==> src/rtl/mixer_pkg.sv <==
// Shared constants and sample types for the mixer/decimator and the NCO that feeds it.
package mixer_pkg;

  localparam int LO_W_DEF        = 8;
  localparam int ACC_W_DEF       = 16;
  localparam int DEC_LOG2_DEF    = 4;
  localparam int SYNC_STAGES_DEF = 2;

  // Signed LO sample as produced by the NCO, and the decimated accumulator word.
  typedef logic signed [LO_W_DEF-1:0]  lo_sample_t;
  typedef logic signed [ACC_W_DEF-1:0] acc_sample_t;

endpackage

==> src/rtl/rf_sync_chain.sv <==
// Multi-flop synchronizer for the asynchronous 1-bit comparator input.
// All flops reset to 1 so the chain idles at the comparator's high level.
module rf_sync_chain #(
  parameter int STAGES = 2
) (
  input  logic clk,
  input  logic rst_n,
  input  logic d_i,
  output logic q_o
);

  logic [STAGES-1:0] sync_q;

  // Shift the asynchronous input through STAGES flops; the last one is metastability-clean.
  always_ff @(posedge clk or negedge rst_n) begin
    if (!rst_n) begin
      sync_q <= '1;
    end else begin
      // NOTE: non-blocking so every stage samples its neighbour's pre-edge value; blocking would collapse the chain to one flop.
      sync_q <= {sync_q[STAGES-2:0], d_i};
    end
  end

  assign q_o = sync_q[STAGES-1];

endmodule

==> src/rtl/mixer_iq_dec.sv <==
// 1-bit RF quadrature mixer with integrate-and-dump decimation.
// The synchronized RF bit selects +LO or -LO for each channel; products are
// summed over groups of 2^DEC_LOG2 samples and dumped as I/Q words.
// Optional build macro: MIXER_IQ_DEC_SAT_EN -- saturate the negation of the
// most negative LO value and pulse ovf; otherwise negation wraps and ovf is 0.
module mixer_iq_dec
  import mixer_pkg::*;
#(
  parameter int LO_W        = LO_W_DEF,
  parameter int ACC_W       = ACC_W_DEF,
  parameter int DEC_LOG2    = DEC_LOG2_DEF,
  parameter int SYNC_STAGES = SYNC_STAGES_DEF
) (
  input  logic                    clk,
  input  logic                    rst_n,
  input  logic                    en,
  input  logic                    rf_in,
  input  logic signed [LO_W-1:0]  lo_sin,
  input  logic signed [LO_W-1:0]  lo_cos,
  input  logic                    lo_valid,
  output logic                    rf_out,
  output logic signed [LO_W-1:0]  mix_sin,
  output logic signed [LO_W-1:0]  mix_cos,
  output logic                    mix_valid,
  output logic signed [ACC_W-1:0] dump_sin,
  output logic signed [ACC_W-1:0] dump_cos,
  output logic                    dump_valid,
  output logic                    ovf
);

  localparam logic signed [LO_W-1:0] LO_MIN = {1'b1, {(LO_W-1){1'b0}}};
  localparam logic signed [LO_W-1:0] LO_MAX = ~LO_MIN;

  logic rf_sync;

  rf_sync_chain #(
    .STAGES (SYNC_STAGES)
  ) u_rf_sync (
    .clk   (clk),
    .rst_n (rst_n),
    .d_i   (rf_in),
    .q_o   (rf_sync)
  );

  assign rf_out = rf_sync;

  // ---------------------------------------------------------------- mixer
  logic signed [LO_W-1:0] neg_sin, neg_cos;
  logic signed [LO_W-1:0] mix_sin_d, mix_cos_d;
  logic signed [LO_W-1:0] mix_sin_q, mix_cos_q;
  logic                   mix_valid_q;
  logic                   sat_hit;
  logic                   take_sample;

  assign take_sample = lo_valid & en;

  // Negate each LO channel (saturating the most negative value when enabled) and pick by RF bit.
  always_comb begin
    // NOTE: every output gets a default first so no path leaves it unassigned and no latch is inferred.
    neg_sin = -lo_sin;
    neg_cos = -lo_cos;
    sat_hit = 1'b0;
`ifdef MIXER_IQ_DEC_SAT_EN
    if (lo_sin == LO_MIN) begin
      neg_sin = LO_MAX;
      sat_hit = 1'b1;
    end
    if (lo_cos == LO_MIN) begin
      neg_cos = LO_MAX;
      sat_hit = 1'b1;
    end
`endif
    mix_sin_d = rf_sync ? neg_sin : lo_sin;
    mix_cos_d = rf_sync ? neg_cos : lo_cos;
  end

  // Register mixer products; they hold whenever no enabled LO sample arrives.
  always_ff @(posedge clk or negedge rst_n) begin
    if (!rst_n) begin
      mix_sin_q   <= '0;
      mix_cos_q   <= '0;
      mix_valid_q <= 1'b0;
    end else begin
      mix_valid_q <= take_sample;
      if (take_sample) begin
        mix_sin_q <= mix_sin_d;
        mix_cos_q <= mix_cos_d;
      end
    end
  end

`ifdef MIXER_IQ_DEC_SAT_EN
  logic ovf_q;

  // Flag saturation in the same cycle the saturated product becomes visible.
  always_ff @(posedge clk or negedge rst_n) begin
    if (!rst_n) begin
      ovf_q <= 1'b0;
    end else begin
      ovf_q <= take_sample & rf_sync & sat_hit;
    end
  end

  assign ovf = ovf_q;
`else
  assign ovf = 1'b0;
`endif

  assign mix_sin   = mix_sin_q;
  assign mix_cos   = mix_cos_q;
  assign mix_valid = mix_valid_q;

  // ------------------------------------------------------------ decimator
  logic signed [ACC_W-1:0] acc_sin_q, acc_cos_q;
  logic signed [ACC_W-1:0] sum_sin, sum_cos;
  logic signed [ACC_W-1:0] dump_sin_q, dump_cos_q;
  logic                    dump_valid_q;
  logic [DEC_LOG2-1:0]     cnt_q;

  assign sum_sin = acc_sin_q + {{(ACC_W-LO_W){mix_sin_q[LO_W-1]}}, mix_sin_q};
  assign sum_cos = acc_cos_q + {{(ACC_W-LO_W){mix_cos_q[LO_W-1]}}, mix_cos_q};

  // Integrate products over a full group, dump on the last sample; en low flushes the group.
  always_ff @(posedge clk or negedge rst_n) begin
    if (!rst_n) begin
      acc_sin_q    <= '0;
      acc_cos_q    <= '0;
      dump_sin_q   <= '0;
      dump_cos_q   <= '0;
      dump_valid_q <= 1'b0;
      cnt_q        <= '0;
    end else begin
      dump_valid_q <= 1'b0;
      if (!en) begin
        acc_sin_q <= '0;
        acc_cos_q <= '0;
        cnt_q     <= '0;
      end else if (mix_valid_q) begin
        if (cnt_q == '1) begin
          dump_sin_q   <= sum_sin;
          dump_cos_q   <= sum_cos;
          dump_valid_q <= 1'b1;
          acc_sin_q    <= '0;
          acc_cos_q    <= '0;
          cnt_q        <= '0;
        end else begin
          acc_sin_q <= sum_sin;
          acc_cos_q <= sum_cos;
          cnt_q     <= cnt_q + 1'b1;
        end
      end
    end
  end

  assign dump_sin   = dump_sin_q;
  assign dump_cos   = dump_cos_q;
  assign dump_valid = dump_valid_q;

endmodule
==> config.mk <==
export PLATFORM = asap7
export DESIGN_NAME = mixer_iq_dec
export DESIGN_NICKNAME = d
export VERILOG_FILES = /design/src/rtl/mixer_pkg.sv /design/src/rtl/rf_sync_chain.sv /design/src/rtl/mixer_iq_dec.sv
export SDC_FILE = /design/constraint.sdc
export NUM_CORES = 1
export LEC_CHECK = 0
export BUFFER_PORTS_ARGS = -buffer_cell BUFx2_ASAP7_75t_R
export CORE_MARGIN = 1
export CORE_UTILIZATION = 45
export CORNER = WC
export CTS_BUF_LIST = BUFx16f_ASAP7_75t_R
export DETAILED_ROUTE_END_ITERATION = 6
export HOLD_SLACK_MARGIN = 2.0
export PLACE_DENSITY = 0.65
export SLEW_MARGIN = 20
export SYNTH_ARGS = -nofsm -noshare
export SYNTH_HDL_FRONTEND = slang
export SYNTH_SLANG_ARGS = --single-unit
==> constraint.sdc <==
# times in ps, capacitances in fF
create_clock -name clk -period 1310 [get_ports clk]
set_input_delay 262 -clock clk [delete_from_list [all_inputs] [get_ports clk]]
set_output_delay 262 -clock clk [all_outputs]
set_load 5 [all_outputs]
Word level (Yosys, flattened, before mapping)
Cells that the tools add are included.

operators by class
  muxes and demuxes = 14
  add/subtract/negate cells = 5
  reduce and logical (&&, ||, !) cells = 1
  equality and inequality tests = 2
  bitwise gates (word level) = 1

operators with widths
  kind                 count
  $mux 16              6
  $add 16x16->16       2
  $mux 8               2
  $neg 8->8            2
  $mux 4               3
  $add 4x1->4 const B  1
  $eq 4x4->1 const B   1
  $mux 1               3
  $reduce_and 3->1     1
  $ne 2x1->1 const B   1
  $and 1x1->1          1

storage, ports and cells
  bits in registers = 88
  input bits = 21

Longest topological paths before layout
Gate-level depths: netlist of the first run.

  depth in word-level cells = 4
  mapped depth = 9

Modules after synthesis
A second synthesis of the first run with hierarchy kept.

second synthesis, totals
  cells, all modules = 730
  area, all modules = 97.117 um^2

modules (own cells, without submodules)
  module         sequential area each (um^2)  area an instance (um^2)  instances  cells each
  mixer_iq_dec   32.601                       96.170                   1          725
  rf_sync_chain  0.758                        0.948                    1          5

Worst setup path before layout of the first run
No wires, ideal clock.

  path type = in2reg
  start = input port en
  end = register dump_cos_q[10] (netlist: dump_cos[10])
  path slack = 714.0 ps
  arrival time = 561.9 ps
  path buffers = 4
  data required time = 1275.9 ps
  setup time = 34.1 ps
  cell stages on the path = 8
  cell sequence = BUFx2 -> INVx1 -> OR3x1 -> BUFx3 -> BUFx3 -> BUFx2 -> NAND2x1 -> OA21x2

on the way
  word-level cells in the longest chain between the ends = 1

ends and longest elaborated chain
  element                     RTL line             source
  from (decl)                 mixer_iq_dec.sv:16   input logic en,
  $reduce_and 3->1 (no line)  n/a
  to (signal assigned)        mixer_iq_dec.sv:141  dump_cos_q <= sum_cos;
  to (decl)                   mixer_iq_dec.sv:116  logic signed [ACC_W-1:0] dump_sin_q, dump_cos_q;

No other way between the ends.
A chain may end at the register's enable or synchronous reset.

Final worst setup path of the first run
  start = input port en
  end = register dump_cos_q[13] (netlist: dump_cos[13])

Same word-level chain as after synthesis.

==> results of run 1 <==
==> cells in the final DEF (no fill, tap or decap), types with 3 or more instances in the layout <==
master,n
OR5x1,3
TIEHIx1,88
OAI22x1,8
BUFx16f,9
OA31x2,3
AND4x1,11
BUFx2,78
NAND2x1,43
XNOR2x1,10
INVx2,8
OR2x2,16
OA21x2,53
AO211x2,3
DFFASRHQNx1,88
OA211x2,6
OR3x1,34
AND2x2,39
NAND3x1,3
XOR2x2,30
AO32x1,9
AND3x1,36
AO21x1,31
XNOR2x2,35
MAJx2,6
AOI21x1,16
OAI21x1,19
AO221x1,4
NOR2x1,16
OR4x1,12
INVx1,79
AO31x2,3
AND5x1,3
NOR3x1,4
==> logic make-up (layout without fill, tap and decap cells) <==
family,count (synthesis),in the layout,synth area share [%]
xor+xnor,75,75,12.7
flops,88,88,34.8
compound gates,167,167,20.7
simple gates,222,222,21.4
other cells,2,89,0.0913
fa+ha+maj,8,8,1.25
buf+inv,141,182,9.04
==> synth_stat cells (all sizes together) (2+ instances only) <==
library cell	number	share of area [%]
NAND3	3	0.50
AOI21	16	1.9
MAJ	6	0.82
OA211	6	0.73
AOI22	2	0.30
INV	84	4.0
OAI21	19	2.3
AO22	3	0.43
OA31	3	0.68
FA	2	0.43
AND4	12	1.3
AO21	31	2.8
AO221	5	0.78
OR5	3	0.37
AO31	3	0.73
NOR3	4	0.67
DFFASRHQN	88	35
NOR2	16	1.5
AND5	3	0.37
OAI22	8	1.2
XNOR2	45	7.7
AO211	3	0.73
OA221	2	0.49
AND2	39	3.6
OR2	16	1.5
OR4	12	1.3
NAND2	44	4.1
AOI221	2	0.43
OR3	34	3.1
XOR2	30	5.0
AO32	9	1.1
AND3	36	3.3
OA21	53	5.6
BUF	57	5.1
==> routing by layer <==
metal  track usage, %  part of all wire, %  vias to the layer above
M2               19.3                   40                     3779
M5               1.86                  2.1                        0
M4               2.31                  8.8                       39
M3               15.9                   49                      345
M7                  0                    0                        -
M6                  0                    0                        0
M1                  -                    -                     2489
==> layout make-up <==
cell class | instances | area, um^2 | share of cell area, %
well taps | 106 | 3.09 | 2.88
inverters | 84 | 3.82 | 3.55
clock buffers | 9 | 2.89 | 2.69
multi-input cells | 472 | 53.7 | 50.0
tie cells | 89 | 3.89 | 3.62
repair buffers | 82 | 6.23 | 5.79
clock inverters | 7 | 0.496 | 0.461
flip-flops and latches | 88 | 33.4 | 31.0
==> power groups by stage <==
stage | Clock [mW] | Combinational, mW | Sequential [mW]
2_1_floorplan | 0 | 0.101 | 0.0616
3_3_place_gp | 0 | 0.103 | 0.0677
3_5_place_dp | 0 | 0.105 | 0.0680
4_1_cts | 0.0654 | 0.105 | 0.0672
5_1_grt | 0.0674 | 0.110 | 0.0680
6_report | 0.0650 | 0.106 | 0.0672
==> state kept, by name, summed over array words and instances (netlist names) <==
signal,cells
dump_sin,16
mix_valid,1
dump_cos,16
cnt_q,4
dump_valid,1
u_rf_sync.sync_q,2
mix_cos,8
mix_sin,8
acc_sin_q,16
acc_cos_q,16
==> stage by stage <==
step | cells | utilization (%) | hold slack [ps] | setup slack (ps) | cell area [um^2]
2_1_floorplan | 790 | - | 67.2 | 714 | 99.6
3_3_place_gp | 919 | 49.9 | 69.3 | 474 | 104
3_5_place_dp | 919 | 49.9 | 68.4 | 459 | 104
4_1_cts | 935 | 51.5 | 68.7 | 527 | 107
5_1_grt | 937 | 51.7 | 71.1 | 499 | 107
6_report | 937 | 51.7 | 69.3 | 524 | 107
==> worst max path at each step <==
stage          slack, ps            to  cells past startpoint  startpoint
2_1_floorplan        714  dump_cos[10]                      8          en
3_3_place_gp         474  dump_cos[13]                      8          en
3_5_place_dp         459  dump_cos[13]                      8          en
4_1_cts              527  dump_cos[13]                      8          en
5_1_grt              499  dump_cos[13]                      8          en
6_report             524  dump_cos[13]                      8          en
==> worst max-delay path, cell delays in order <==
cell     delay [ps]
BUFx2            59
INVx1            32
OR3x1            30
BUFx3           104
INVx2           145
OA211x2         116
AOI21x1          21
OR3x1            32
==> impl_metrics.csv, run 1 <==
group,metric,value,unit
run,maxCapViolations,0,
place,dpl.hpwl,1330,um
sta,fin_tns_setup,0,ps
routing,wire_per_inst,1.96,um
power,power.density,2210,nW/um^2
sta,worst_pin_slew,241,ps
routing,firstDrtPassIters,4,
floorplan,start_util,46.1,%
critical_path,crit_path_end_kind,"register",
logic_synthesis,ys_async_sr_fraction,100,%
critical_path,cp.required,1341,ps
critical_path,rr_worst_depth,7,
critical_path,reg2reg_from,"mix_valid",
critical_path,startpoint_type,"primary input",
sta,fin_crit,786,ps
global_route,globalRouteTotalUtil,8.06,%
power,seq_power_share,28.3,%
sta,setup_viol,0,
clock_tree,cts_tree,"done",
global_route,grt_start_max_net_pins,57,
global_route,overflow,0,
cells_and_area,diodes,0,
logic_synthesis,syn-cell-area,95.8,um^2
place,port_buffers,71,
power,sw_frac_of_total,37.8,%
routing,dr.first_iter.drc_count,154,
clock_tree,clkTransAtPathRegs,17,ps
logic_synthesis,synth-seq-cells,88,
logic_synthesis,yosys_most_used_dff,"DFFASRHQNx1",
routing,m2_length,742,um
routing,via_per_inst,7.10,
critical_path,r2r_setup_slack,660,ps
clock_tree,cts-root-buf,"BUFx16f",
clock_tree,ctsHoldBuffers,0,
routing,wirelength,1840,um
logic_synthesis,syn_inst,703,
routing,wl_m3,895,um
logic_synthesis,yosysUniqueCellTypes,49,
sta,final_hold_viol_count,0,
routing,wl_m4,162,um
logic_synthesis,syn_avg_cell_area,0.136,um^2
cells_and_area,drive_gt1_share,36.6,%
clock_tree,postCtsSetupBuffers,0,
sta,skew,4.98,ps
hold_path,holdPathEnd,"u_rf_sync.sync_q[1]",
power,total_power,238,uW
power,p_sw,89.9,uW
sta,rsz0062_at_grt,"false",
routing,num_vias,6652,
clock_tree,cts_max_level,3,
power,clkPwrFrac,27.3,%
outcome,outcome,"finished, final reports clean",
floorplan,ios,73,
critical_path,worstPathArrival,817,ps
sta,period_share,60.0,%
cells_and_area,nNetsFinal,849,
hold_path,hold_depth,1,
routing,drc_errors,0,
logic_synthesis,synth_warnings,1,
place,gp_congestion,0.559,
clock_tree,cts_buffer_depth,2,
power,ir_drop,0.864,mV
global_route,first_global_vias,6008,
floorplan,dieArea,275,um^2
clock_tree,postCtsResizedCells,0,
clock_tree,cts_sinks,88,
power,p_comb_share,44.4,%
floorplan,core_area,208,um^2
power,leakage,1070,nW
floorplan,die_y,16.6,um
cells_and_area,syn_to_final_growth,12.2,%
critical_path,critPathMaxFanout,47,
sta,maxSlewHeadroom,24.7,%
sta,max_freq,1270,MHz
floorplan,rows,53,
global_route,grt_pass1_wl,2960,um
critical_path,r2r_end,"dump_cos[13]",
clock_tree,numCtsBuffers,9,
power,intPower,147,uW
hold_path,hp-class,"reg2reg",
hold_path,hold_path.startpoint,"u_rf_sync.sync_q[0]",
sta,drv_slew,0,
clock_tree,insertion_delay,67,ps
critical_path,critPathKind,"in2reg",
logic_synthesis,ys_seq_area_share,34.8,%
cells_and_area,nFillCells,1128,
floorplan,die_x,16.6,um
routing,ant_nets,0,
No activity file was read; power rests on OpenSTA's default activity.
==> inputs of run 2 (changes only) <==
Clock period 1310 ps to 802 ps, I/O delays scaled along.
==> impl_metrics.csv, run 2 (synthesis results as in run 1) <==
group,metric,value,unit
critical_path,cp.required,835,ps
clock_tree,cts_tree,"done",
routing,firstDrtPassIters,4,
cells_and_area,mostFrequentLayoutCells,"88 x DFFASRHQNx1, 88 x TIEHIx1, 79 x INVx1",
cells_and_area,drive_gt1_share,36.7,%
clock_tree,postCtsResizedCells,0,
floorplan,ios,73,
sta,drv_slew,0,
routing,drc_errors,0,
hold_path,hold_path.startpoint,"u_rf_sync.sync_q[0]",
sta,setup_viol,0,
routing,num_vias,6621,
sta,final_hold_viol_count,0,
cells_and_area,nFillCells,1103,
place,dp_slack,215,ps
cells_and_area,syn_to_final_growth,12.7,%
global_route,grt_pass1_wl,3000,um
critical_path,startpoint_type,"register",
sta,fin_tns_setup,0,ps
routing,ant_nets,0,
critical_path,crit_path_end_kind,"register",
critical_path,critPathKind,"reg2reg",
power,ir_drop,1.43,mV
global_route,grt_start_max_net_pins,65,
cells_and_area,nNetsFinal,850,
routing,wl_m3,896,um
critical_path,critPathMaxFanout,23,
clock_tree,cts_buffer_depth,2,
routing,wirelength,1850,um
outcome,outcome,"finished, final reports clean",
sta,worst_pin_slew,234,ps
critical_path,rr_worst_depth,5,
clock_tree,cts_sinks,88,
clock_tree,numCtsBuffers,9,
routing,wire_per_inst,1.98,um
clock_tree,cts_max_level,3,
routing,via_per_inst,7.06,
sta,maxSlewHeadroom,27.0,%
critical_path,r2r_setup_slack,254,ps
global_route,globalRouteTotalUtil,8.17,%
power,power.density,3610,nW/um^2
sta,skew,5.95,ps
floorplan,dieArea,275,um^2
power,leakage,1080,nW
place,gp_congestion,0.560,
clock_tree,insertion_delay,67,ps
sta,fin_crit,548,ps
sta,max_freq,1830,MHz
floorplan,die_y,16.6,um
critical_path,worstPathArrival,580,ps
critical_path,reg2reg_from,"mix_valid",
hold_path,hold_depth,1,
floorplan,core_area,208,um^2
routing,wl_m4,154,um
routing,dr.first_iter.drc_count,122,
clock_tree,ctsHoldBuffers,0,
sta,rsz0062_at_grt,"false",
routing,m2_length,754,um
place,dpl.hpwl,1370,um
clock_tree,postCtsSetupBuffers,0,
global_route,overflow,0,
floorplan,start_util,46.1,%
sta,period_share,68.3,%
run,maxCapViolations,0,
hold_path,hp-class,"reg2reg",
clock_tree,clkTransAtPathRegs,18,ps
place,port_buffers,71,
global_route,first_global_vias,6104,
sta,fin_ws,254,ps
power,total_power,390,uW
clock_tree,cts-root-buf,"BUFx16f",
cells_and_area,diodes,0,
floorplan,rows,53,
critical_path,r2r_end,"acc_sin_q[13]",
hold_path,holdPathEnd,"u_rf_sync.sync_q[1]",
floorplan,die_x,16.6,um
-- run 2: cell count changes in the layout (fill, tap and decap cells not counted) --
cell     before  now
BUFx4f        0    1
BUFx16f       9   10
BUFx10        1    0
BUFx2        78   75
INVx5         1    0
BUFx12f       0    1
BUFx3         1    3
INVx6         1    3
INVx3         0    1
INVx2         8    6
-- run 2: power breakdown --
part | leakage, nW | switching, mW | internal [mW] | total, mW
clock | 72.8 | 0.0444 | 0.0635 | 0.108
sequential | 200 | 0.0213 | 0.0896 | 0.111
combinational | 807 | 0.0825 | 0.0877 | 0.171
-- run 2: stage by stage --
step	utilization (%)	instances	hold slack (ps)	cell area [um^2]
2_1_floorplan	-	790	67.2	99.6
3_3_place_gp	49.9	918	69.4	104
3_5_place_dp	50.0	920	69.6	104
4_1_cts	51.7	936	69.0	107
5_1_grt	52.0	938	69.7	108
6_report	52.0	938	69.5	108
-- run 2: metal layers --
metal	GRT usage (%)	share of wire (%)
M7	0	0
M2	19.6	41
M3	15.9	48
M4	2.14	8.3
M6	0	0
M5	2.42	2.6
-- run 2: layout make-up --
type / instances / area (um^2) / share of cell area, %
multi-input cells: 472 / 53.7 / 49.7
well taps: 106 / 3.09 / 2.86
repair buffers: 83 / 6.68 / 6.18
tie cells: 89 / 3.89 / 3.60
clock buffers: 9 / 2.89 / 2.67
inverters: 84 / 3.82 / 3.54
flip-flops and latches: 88 / 33.4 / 30.9
clock inverters: 7 / 0.583 / 0.540
-- run 2: how the worst max path moves through the flow --
stage	startpoint	to	slack, ps	cells past startpoint
after global placement	en	dump_sin[13]	221	6
after detailed placement	en	dump_sin[13]	215	6
after CTS	mix_valid	acc_sin_q[13]	256	5
final	mix_valid	acc_sin_q[13]	254	5
after global routing	mix_valid	acc_sin_q[13]	236	5
after floorplan	mix_cos[1]	dump_cos[8]	239	9
-- run 2: critical path, stage by stage (launching register included) --
cell and delay (ps):
DFFASRHQNx1 164, INVx1 53, AND3x1 106, BUFx3 87, AO32x1 50, AO221x2 46
==> inputs of run 3 (changes only) <==
Clock period 802 ps to 510 ps, I/O delays scaled along.
==> impl_metrics.csv, run 3 (synthesis results as in run 1) <==
group,metric,value,unit
power,ir_drop,2.05,mV
critical_path,crit_family,"compound AO/OA/AOI/OAI gates",
place,port_buffers,71,
cells_and_area,fin_cells,976,
critical_path,slowest_stage,"DFFASRHQNx1",
power,leakage,1120,nW
power,p_sw,232,uW
power,sw_frac_of_total,37.7,%
hold_path,hp-class,"in2reg",
clock_tree,ctsHoldBuffers,0,
sta,setup_viol,0,
critical_path,crit_path_end_kind,"register",
critical_path,rr_worst_depth,8,
power,power.density,5580,nW/um^2
sta,hold_ws,38.0,ps
sta,fin_crit,502,ps
floorplan,start_util,46.1,%
routing,via_per_inst,7.02,
cells_and_area,nFillCells,1106,
sta,final_hold_viol_count,0,
sta,rsz0062_at_grt,"true",
global_route,grt_pass1_wl,3140,um
sta,max_freq,1990,MHz
cells_and_area,mostFrequentLayoutCells,"111 x BUFx2, 88 x DFFASRHQNx1, 88 x TIEHIx1",
floorplan,die_x,16.6,um
place,dpl.hpwl,1450,um
power,p_comb_share,46.1,%
critical_path,max_stage_delay,96,ps
critical_path,path_depth,8,
outcome,outcome,"finished, final reports clean",
power,intPower,383,uW
cells_and_area,diodes,0,
critical_path,critPathMaxFanout,3,
clock_tree,cts_max_level,3,
critical_path,critPathKind,"reg2reg",
hold_path,hold_depth,1,
routing,wire_per_inst,1.97,um
clock_tree,cts_buffer_depth,2,
cells_and_area,seq_area,33.4,um^2
floorplan,rows,53,
critical_path,worstPathArrival,531,ps
clock_tree,insertion_delay,67,ps
floorplan,core_area,208,um^2
global_route,overflow,0,
sta,worst_pin_slew,203,ps
cells_and_area,multi_input_area,53.7,um^2
sta,period_share,98.4,%
routing,dr.first_iter.drc_count,192,
sta,maxSlewHeadroom,36.5,%
clock_tree,cts_sinks,88,
global_route,globalRouteTotalUtil,8.60,%
clock_tree,numCtsBuffers,9,
sta,drv_slew,0,
clock_tree,clkTransAtPathRegs,17,ps
sta,skew,5.11,ps
cells_and_area,mostFrequentLayoutCell,"BUFx2",
global_route,first_global_vias,6471,
routing,firstDrtPassIters,4,
global_route,grt_start_max_net_pins,49,
cells_and_area,syn_to_final_growth,15.3,%
routing,wirelength,1920,um
critical_path,crit_buf_inv,0,
power,clkPwrFrac,26.8,%
routing,num_vias,6854,
run,maxCapViolations,0,
power,seq_power_share,27.1,%
routing,ant_nets,0,
floorplan,ios,73,
routing,drc_errors,0,
floorplan,dieArea,275,um^2
floorplan,die_y,16.6,um
cells_and_area,drive_gt1_share,39.7,%
critical_path,cp.required,539,ps
place,dp_cells,956,
sta,fin_tns_setup,0,ps
cells_and_area,nNetsFinal,888,
clock_tree,cts_tree,"done",
clock_tree,cts-root-buf,"BUFx16f",
critical_path,startpoint_type,"register",
place,gp_congestion,0.551,
critical_path,path_cells,"NOR2x1 -> FAx1 -> MAJx2 -> OR4x1 -> AO221x1 -> OA211x2 -> XNOR2x1 -> OAI22x1",
-- run 3: metrics by stage --
step / util [%] / setup WS, ps / power, mW / cell area, um^2
finish: 53.2 / 8.10 / 0.616 / 110
global placement: 51.4 / 8.27 / 0.447 / 107
floorplan: - / -20.4 / 0.417 / 99.7
global route: 53.2 / -7.49 / 0.637 / 110
detailed placement: 51.4 / 0.207 / 0.451 / 107
CTS: 53.0 / 1.17 / 0.617 / 110
-- run 3: what timing repair did --
item                                    CTS  global route
endpoints found under the setup margin    1             4
setup buffers                             1             3
resized for setup                         0             0
pin swaps                                 1             7
-- run 3: worst paths after layout --
check	startpoint	to	slack (ps)
max	mix_sin[0]	acc_sin_q[12]	8
min	rf_in	u_rf_sync.sync_q[0]	38
min reg2reg	u_rf_sync.sync_q[0]	u_rf_sync.sync_q[1]	70
max reg2reg	mix_sin[0]	acc_sin_q[12]	8
min in group asynchronous	rst_n	dump_sin[0]	72
max in group asynchronous	rst_n	cnt_q[3]	290
-- run 3: power groups by stage --
stage | sequential [mW] | combinational, mW | clock (mW)
detailed placement | 0.169 | 0.282 | 0
global route | 0.169 | 0.296 | 0.172
finish | 0.167 | 0.284 | 0.165
floorplan | 0.158 | 0.259 | 0
CTS | 0.167 | 0.283 | 0.167
global placement | 0.168 | 0.278 | 0
-- run 3: cell type report --
cell class,count,area share [%]
Multi-Input combinational cell,472,48.6
Tap cell,106,2.80
Sequential cell,88,30.2
Timing Repair Buffer,121,8.34
Clock inverter,7,0.435
Clock buffer,9,2.61
Inverter,84,3.48
Tie cell,89,3.52
-- run 3: worst register-to-register path, delay by kind of cell, from the launching register on --
kind	cells	stage delay, ps
compound gates	3	137
xor+xnor	1	38
fa+ha+maj	2	101
flops	1	96
simple gates	2	93
-- run 3: metal layers --
| metal | up-vias | track usage (%) | wire length (um) |
|---|---|---|---|
| M7 | - | 0 | 0 |
| M3 | 382 | 17.4 | 967 |
| M6 | 0 | 0 | 0 |
| M5 | 0 | 2.08 | 40 |
| M1 | 2565 | - | - |
| M2 | 3862 | 20.5 | 751 |
| M4 | 45 | 1.96 | 164 |
